==> config.mk <==
export PLATFORM = asap7
export DESIGN_NAME = y86_stage_sequencer
export DESIGN_NICKNAME = d
export VERILOG_FILES = /design/src/rtl/y86_stage_sequencer_pkg.sv /design/src/rtl/y86_stage_sequencer.sv
export SDC_FILE = /design/constraint.sdc
export NUM_CORES = 1
export LEC_CHECK = 0
export BUFFER_PORTS_ARGS = -buffer_cell BUFx2_ASAP7_75t_R
export CAP_MARGIN = 20
export CORE_MARGIN = 1
export CORE_UTILIZATION = 60
export CORNER = BC
export CTS_BUF_LIST = BUFx4_ASAP7_75t_R BUFx8_ASAP7_75t_R
export CTS_CLUSTER_SIZE = 40
export DETAILED_ROUTE_END_ITERATION = 10
export PLACE_DENSITY = 0.86
export SYNTH_ARGS = -nofsm -noshare
export SYNTH_HDL_FRONTEND = slang
export SYNTH_SLANG_ARGS = --single-unit
==> constraint.sdc <==
# times in ps, capacitances in fF
create_clock -name CLK -period 580 [get_ports CLK]
set_input_delay 116 -clock CLK [delete_from_list [all_inputs] [get_ports CLK]]
set_output_delay 116 -clock CLK [all_outputs]
set_load 5 [all_outputs]
==> src/rtl/y86_stage_sequencer_pkg.sv <==
// Purpose: shared constants, encodings and decode helpers for the Y86 stage sequencer.
// Contents: icode constants, stat codes, FSM state encoding, stage-enable bit positions,
//           needs_mem()/needs_wb() class decoders and the Moore enable decode per state.
package y86_stage_sequencer_pkg;

    // Instruction codes
    localparam logic [3:0] I_HALT   = 4'h0;
    localparam logic [3:0] I_NOP    = 4'h1;
    localparam logic [3:0] I_RRMOVQ = 4'h2;
    localparam logic [3:0] I_IRMOVQ = 4'h3;
    localparam logic [3:0] I_RMMOVQ = 4'h4;
    localparam logic [3:0] I_MRMOVQ = 4'h5;
    localparam logic [3:0] I_OPQ    = 4'h6;
    localparam logic [3:0] I_JXX    = 4'h7;
    localparam logic [3:0] I_CALL   = 4'h8;
    localparam logic [3:0] I_RET    = 4'h9;
    localparam logic [3:0] I_PUSHQ  = 4'hA;
    localparam logic [3:0] I_POPQ   = 4'hB;

    // Highest legal icode; anything above is an invalid instruction
    localparam logic [3:0] I_MAX_VALID = I_POPQ;

    typedef enum logic [2:0] {
        STAT_AOK = 3'd1,
        STAT_HLT = 3'd2,
        STAT_ADR = 3'd3,
        STAT_INS = 3'd4
    } stat_t;

    typedef enum logic [2:0] {
        S_FETCH     = 3'd0,
        S_DECODE    = 3'd1,
        S_EXECUTE   = 3'd2,
        S_MEMORY    = 3'd3,
        S_WRITEBACK = 3'd4,
        S_PCUPD     = 3'd5,
        S_HALT      = 3'd6
    } state_t;

    // Bit positions inside the one-hot stage enable vector
    localparam int EN_FETCH = 0;
    localparam int EN_DEC   = 1;
    localparam int EN_EXEC  = 2;
    localparam int EN_MEM   = 3;
    localparam int EN_WB    = 4;
    localparam int EN_PC    = 5;
    localparam int EN_W     = 6;

    // Instructions that touch data memory
    function automatic logic needs_mem(input logic [3:0] ic);
        case (ic)
            I_RMMOVQ, I_MRMOVQ, I_CALL, I_RET, I_PUSHQ, I_POPQ: return 1'b1;
            default:                                            return 1'b0;
        endcase
    endfunction

    // Instructions that write the register file
    function automatic logic needs_wb(input logic [3:0] ic);
        case (ic)
            I_RRMOVQ, I_IRMOVQ, I_MRMOVQ, I_OPQ,
            I_CALL, I_RET, I_PUSHQ, I_POPQ:     return 1'b1;
            default:                            return 1'b0;
        endcase
    endfunction

    // Moore output decode: exactly one enable per active state, none in HALT
    function automatic logic [EN_W-1:0] stage_enables(input state_t s);
        logic [EN_W-1:0] en;
        en = '0;
        case (s)
            S_FETCH:     en[EN_FETCH] = 1'b1;
            S_DECODE:    en[EN_DEC]   = 1'b1;
            S_EXECUTE:   en[EN_EXEC]  = 1'b1;
            S_MEMORY:    en[EN_MEM]   = 1'b1;
            S_WRITEBACK: en[EN_WB]    = 1'b1;
            S_PCUPD:     en[EN_PC]    = 1'b1;
            default:     en           = '0;
        endcase
        return en;
    endfunction

endpackage

==> src/rtl/y86_stage_sequencer.sv <==
// Purpose: multi-cycle control FSM stepping one Y86 instruction through F/D/E/M/W/PC.
// Latency: 4 (nop/jXX), 5 (rrmovq/irmovq/OPq/rmmovq), 6 (mrmovq/call/ret/push/pop) cycles + waits.
// Backpressure: stalls in FETCH until imem_ready and in MEMORY (dmem_req held) until dmem_ready.
// Ports: CLK/RST_N (sync active-low); icode + imem_ready/imem_err from fetch;
//        dmem_ready/dmem_err from data memory; stage enables, dmem_req, PC_EN pulse;
//        stat (AOK/HLT/ADR/INS); cycle_cnt and instr_cnt wrap-around counters.
module y86_stage_sequencer
    import y86_stage_sequencer_pkg::*;
#(
    parameter int CNT_WID = 32
) (
    input  logic               CLK,
    input  logic               RST_N,
    input  logic [3:0]         icode,
    input  logic               imem_ready,
    input  logic               imem_err,
    input  logic               dmem_ready,
    input  logic               dmem_err,
    output logic               fetch_en,
    output logic               decode_en,
    output logic               exec_en,
    output logic               wb_en,
    output logic               dmem_req,
    output logic               PC_EN,
    output logic [2:0]         stat,
    output logic [CNT_WID-1:0] cycle_cnt,
    output logic [CNT_WID-1:0] instr_cnt
);

    state_t            state_q, state_d;
    stat_t             stat_q, stat_d;
    logic [3:0]        cur_icode_q, cur_icode_d;
    logic [EN_W-1:0]   en_q, en_d;
    logic [CNT_WID-1:0] cycle_cnt_q, instr_cnt_q;

    // Next-state and status logic
    always_comb begin
        state_d     = state_q;
        stat_d      = stat_q;
        cur_icode_d = cur_icode_q;
        case (state_q)
            S_FETCH: begin
                if (imem_ready) begin
                    if (imem_err) begin
                        stat_d  = STAT_ADR;
                        state_d = S_HALT;
                    end else if (icode > I_MAX_VALID) begin
                        stat_d  = STAT_INS;
                        state_d = S_HALT;
                    end else if (icode == I_HALT) begin
                        stat_d  = STAT_HLT;
                        state_d = S_HALT;
                    end else begin
                        cur_icode_d = icode;
                        state_d     = S_DECODE;
                    end
                end
            end
            S_DECODE: state_d = S_EXECUTE;
            S_EXECUTE: begin
                // Memory classes first; of the rest, only nop/jXX skip writeback
                if (needs_mem(cur_icode_q)) begin
                    state_d = S_MEMORY;
                end else if (needs_wb(cur_icode_q)) begin
                    state_d = S_WRITEBACK;
                end else begin
                    state_d = S_PCUPD;
                end
            end
            S_MEMORY: begin
                if (dmem_ready) begin
                    if (dmem_err) begin
                        stat_d  = STAT_ADR;
                        state_d = S_HALT;
                    end else if (needs_wb(cur_icode_q)) begin
                        state_d = S_WRITEBACK;
                    end else begin
                        // rmmovq is the only memory class without writeback
                        state_d = S_PCUPD;
                    end
                end
            end
            S_WRITEBACK: state_d = S_PCUPD;
            S_PCUPD:     state_d = S_FETCH;
            S_HALT:      state_d = S_HALT;
            default:     state_d = S_FETCH;
        endcase
        // Enables are registered from the next state so they line up with state_q
        en_d = stage_enables(state_d);
    end

    always_ff @(posedge CLK) begin
        if (!RST_N) begin
            state_q     <= S_FETCH;
            stat_q      <= STAT_AOK;
            cur_icode_q <= I_NOP;
            en_q        <= stage_enables(S_FETCH);
        end else begin
            state_q     <= state_d;
            stat_q      <= stat_d;
            cur_icode_q <= cur_icode_d;
            en_q        <= en_d;
        end
    end

    always_ff @(posedge CLK) begin
        if (!RST_N) begin
            cycle_cnt_q <= '0;
            instr_cnt_q <= '0;
        end else begin
            if (state_q != S_HALT) begin
                cycle_cnt_q <= cycle_cnt_q + CNT_WID'(1);
            end
            if (state_q == S_PCUPD) begin
                instr_cnt_q <= instr_cnt_q + CNT_WID'(1);
            end
        end
    end

    // Reset is held combinationally on the enables so nothing fires while RST_N is low,
    // including a request already in flight to data memory.
    assign fetch_en  = en_q[EN_FETCH] & RST_N;
    assign decode_en = en_q[EN_DEC]   & RST_N;
    assign exec_en   = en_q[EN_EXEC]  & RST_N;
    assign dmem_req  = en_q[EN_MEM]   & RST_N;
    assign wb_en     = en_q[EN_WB]    & RST_N;
    assign PC_EN     = en_q[EN_PC]    & RST_N;
    assign stat      = stat_q;
    assign cycle_cnt = cycle_cnt_q;
    assign instr_cnt = instr_cnt_q;

endmodule

# Word-level counts from Yosys, hierarchy flattened
# Memories as Yosys holds them, arrays and structs flattened. A register that Yosys moved wholly into a read port is not among the register bits.
# Cells that the tools add are included.
dict set report totals {
  in_bits 10
  latchBits 0
  elab_cells 83
  output_inout_bits 73
  rom_bits 32
  register_bits 80
  ram_bits 0
  n_memories 2
}
dict set report op_classes {
  mux 34
  n_lt_le_gt_ge 1
  mul 0
  add_sub_neg 2
  shift 0
  n_reduce_logical 7
  n_div 0
  bitwise 9
  eq_ne 22
}
# memory words width rd rd_clocked_by_memory_dff write_ports line
set mem_list {}
lappend mem_list {{(no name shown)} 16 1 1 1 0 y86_stage_sequencer_pkg.sv:59} ;# case (ic)
lappend mem_list {{(no name shown)} 16 1 1 1 0 y86_stage_sequencer_pkg.sv:59}
# cell count
set op_table {}
lappend op_table {{adder 32 x 1 -> 32 bit, second input constant} 2}
lappend op_table {{2-to-1 mux 3 bit} 12}
lappend op_table {{one-hot mux 3 bit (6 select lines)} 1}
lappend op_table {{== test 4 bit, second input constant} 4}
lappend op_table {{2-to-1 mux 4 bit} 4}
lappend op_table {{== test 3 bit, second input constant} 5}
lappend op_table {{2-to-1 mux 1 bit} 15}
lappend op_table {{== test 3 x 2 -> 1 bit, second input constant} 4}
lappend op_table {{AND reduction 5 bit} 2}
lappend op_table {{== test 4 x 3 -> 1 bit, second input constant} 2}
lappend op_table {{AND 1 bit} 6}
lappend op_table {{== test 3 x 1 -> 1 bit, second input constant} 2}
lappend op_table {{logical NOT 3 bit} 2}
lappend op_table {{inequality test 2 bit, second input constant} 3}
lappend op_table {{one-hot mux 3 bit (2 select lines)} 1}
lappend op_table {{OR reduction 6 bit} 1}
lappend op_table {{> comparator 4 bit, second input constant} 1}
lappend op_table {{logical NOT 4 bit} 1}
lappend op_table {{inequality test 4 bit, second input constant} 1}
lappend op_table {{inequality test 3 bit, second input constant} 1}
lappend op_table {{NOT 1 bit} 3}
lappend op_table {{2-to-1 mux 2 bit} 1}
lappend op_table {{nonzero test 2 bit} 1}

# Depth between registers and ports, before layout
dict set report depth {
  depth_word 11
  depth_mapped 8
  depth_no_buf 5
}

# Least setup slack after synthesis
# No wires, ideal clock.
dict set report synth_timing {
  kind {input port to output port}
  start {in RST_N}
  end {out PC_EN}
  n_path_buf 2
  setup_slack_ps 250.9
  required_ps 464.0
  stages 4
  arrival_time_ps 213.1
  cell_sequence {BUFx2 > INVx1 > BUFx2 > NOR2x1}
}
dict set report synth_via {
  elab_chain_len 1
}
# element line
set synth_lines {}
lappend synth_lines {{start, declared} y86_stage_sequencer.sv:13} ;# input logic RST_N,
lappend synth_lines {{AND 1 bit} y86_stage_sequencer.sv:127} ;# assign PC_EN = en_q[EN_PC] & RST_N;
lappend synth_lines {{end, declared} y86_stage_sequencer.sv:24} ;# output logic PC_EN,
# No other way between the ends.

# Final worst setup path
dict set report layout_timing {
  start {in RST_N}
  end {out exec_en}
}
dict set report layout_via {
  elab_chain_len 1
}
# element line
set layout_lines {}
lappend layout_lines {{AND 1 bit} y86_stage_sequencer.sv:124} ;# assign exec_en = en_q[EN_EXEC] & RST_N;
lappend layout_lines {{end, declared} y86_stage_sequencer.sv:21} ;# output logic exec_en,
# No other way between the ends.

==> reports/summary.txt <==
status = finished clean
Finish-stage setup viols = 0
max_cap viols = 0
Syn-to-layout area delta = 12.9%
wl on M2 = 433 µm
Post-synth top cells = INVx1, DFFHQNx1, OR3x1
Combinational Power Share = 23.4%
relative slew slack = 51.0%
CTS tree = built
die extent in x = 12.0 µm
Final Hold Fails = 0
drt wl/cell = 1.74 µm
Boundary Pins = 83
crit path DAT = 229 ps
worst skew pair latency = 48 ps
clk slew on worst S/H paths = 20 ps
Post-synth ARST share = 0%
commonest register cell after synthesis = DFFHQNx1
starting density of the core = 62.2%
share of cells above drive strength 1 = 32.1%
FP Rows = 36
sequential share of power = 51.6%
Slowest-stage cell, CP = INVx1
M4 WL = 92 µm
Core ar. = 97.1 µm²
DR DRC count = 0
number of inserted diodes = 0
via/cell ratio = 7.00
largest net degree at the start of global routing = 71
Max Buffers Root-to-Sink = 2
vias in the first global route = 4235
most common cell in the netlist = INVx1
CP Cell Sequence = BUFx2, INVx1, NOR2x1, BUFx2
IO buf count = 82
skew final = 3.27 ps
Synth top area share = 39.1%
post_cts resized = 0
Worst Path Max Fanout = 15
Remaining Overflow, GRT = 0
syn_nets = 498
max-slew violation count = 0
Post-Syn Instances = 488
Yosys warnings = 1
leakage = 0.0422 µW
cell taking the most area after synthesis = DFFHQNx1
# nets final = 569
clock buffer count from CTS = 9
GP Congestion = 0.543
GRT Total Usage = 9.36%
post-detailed-route count of antenna-violating nets = 0
worst vdd ir = 0.00288 V
Die Area = 145 µm²
Setup Crit Path Kind = in -> out
Hold WS = 40.8 ps
M3 Wirelength = 539 µm
synthesized flop and latch total = 81
main area contributors after synthesis = DFFHQNx1, OR3x1, INVx1
H-tree levels = 3
most frequent cell on the critical path = BUFx2
via count = 4450
minimum clock period = 345 ps
crit-path max cell delay = 56 ps
Sink Count = 81
switching part of the total = 33.0%
syn_area_per_cell = 0.124 µm²
Hold Crit Class = reg -> reg
chip height = 12.0 µm
total power per unit cell area = 7440 nW/µm²
CTS Hold Bufs = 0
Pre-antenna DRT Iters = 3
Layout fillers = 506
clock network fraction of total power = 25.0%
internal power = 340 µW
CP Launch Type = primary input
final design utilization = 70.2%
final setup TNS = 0 ps
mapped cell area = 60.4 µm²
Starting DRT DRC Count = 128
post-synthesis cell type count = 34
Highest Signal Layer = M5
RSZ-0062 raised after global routing = false
Critical Path End Type = primary output
CP required = 464 ps
switching power = 168 µW
global-route wire length before repair = 1850 µm
Post-CTS Setup Bufs = 0
CTS root buf = BUFx4
drt total wl = 1100 µm
Worst Tran Pin Value = 157 ps
DP HPWL = 833 µm
register area share after synthesis = 39.1%
Max Freq = 2900 MHz
fin crit share = 59.5%
==> through the flow <==
step	instances	worst slack [ps]	total power, µW	area, µm²
floorplan	488	251	375	60.4
global placement	620	234	387	66.6
detailed placement	620	234	389	66.6
CTS	636	234	508	68.2
global route	636	231	521	68.2
finish	636	235	507	68.2
==> worst max-delay path: cells and delay by family <==
kind          cells  cell delay [ps]
simple gates      1               18
buf+inv           3               92
==> final timing paths <==
path | start | to | slack (ps) | cells past startpoint
setup / recovery | RST_N | exec_en | 235 | 4
hold / removal | cycle_cnt[24]$_SDFFE_PN0P_ | cycle_cnt[24]$_SDFFE_PN0P_ | 41 | 1
setup reg to reg | state_q[1]$_SDFF_PN0_ | instr_cnt[25]$_SDFFE_PN0P_ | 336 | 5
hold reg to reg | cycle_cnt[24]$_SDFFE_PN0P_ | cycle_cnt[24]$_SDFFE_PN0P_ | 41 | 1
==> layout make-up <==
| type | count | area (µm²) | area share (%) |
|---|---|---|---|
| sequential | 81 | 23.6 | 34.6 |
| multi-input combinational | 298 | 31.0 | 45.5 |
| inverter | 86 | 3.81 | 5.58 |
| clock inverter | 6 | 0.525 | 0.770 |
| tap | 72 | 2.10 | 3.08 |
| timing repair buffer | 83 | 6.07 | 8.90 |
| clock buffer | 10 | 1.02 | 1.50 |
==> flip-flops by register name, indices dropped and copies added (netlist names), named ones only <==
| register | count |
|---|---|
| cur_icode_q | 4 |
| cycle_cnt | 32 |
| stat | 3 |
| instr_cnt | 32 |
| en_q | 6 |
| state_q | 3 |
==> cell families after synthesis <==
kind of cell | count (synthesis) | synth area share (%)
simple gates | 203 | 31.5
buf+inv | 109 | 9.44
xor+xnor | 16 | 4.25
compound gates | 79 | 15.7
flops | 81 | 39.1
==> power groups by stage <==
stage	sequential, µW	clock (µW)	combinational, µW
6_report	262	127	119
5_1_grt	263	134	124
4_1_cts	262	128	119
3_5_place_dp	271	0	119
3_3_place_gp	270	0	117
2_1_floorplan	257	0	118
==> cells in the final DEF (no fill, tap or decap), drive strengths merged <==
| cell | n |
|---|---|
| INV | 92 |
| AND2 | 22 |
| AO31 | 1 |
| OA21 | 10 |
| OR2 | 12 |
| AO211 | 2 |
| XNOR2 | 16 |
| AND4 | 3 |
| OR5 | 14 |
| OR3 | 48 |
| DFFHQN | 81 |
| OR4 | 29 |
| OA31 | 1 |
| AOI211 | 2 |
| OAI21 | 29 |
| NOR3 | 3 |
| AND3 | 39 |
| AND5 | 4 |
| OA211 | 12 |
| NAND2 | 21 |
| AO21 | 10 |
| OAI22 | 1 |
| AO22 | 2 |
| AOI21 | 8 |
| NOR2 | 8 |
| AO221 | 1 |
| BUF | 93 |
==> layer usage <==
layer  vias up  track usage, %
M1        1810               -
M2        2355            21.2
M3         230            18.8
M4          55            2.58
M5           0            3.11
M6           0               0
M7           -               0
No activity file was read; power rests on OpenSTA's default activity.
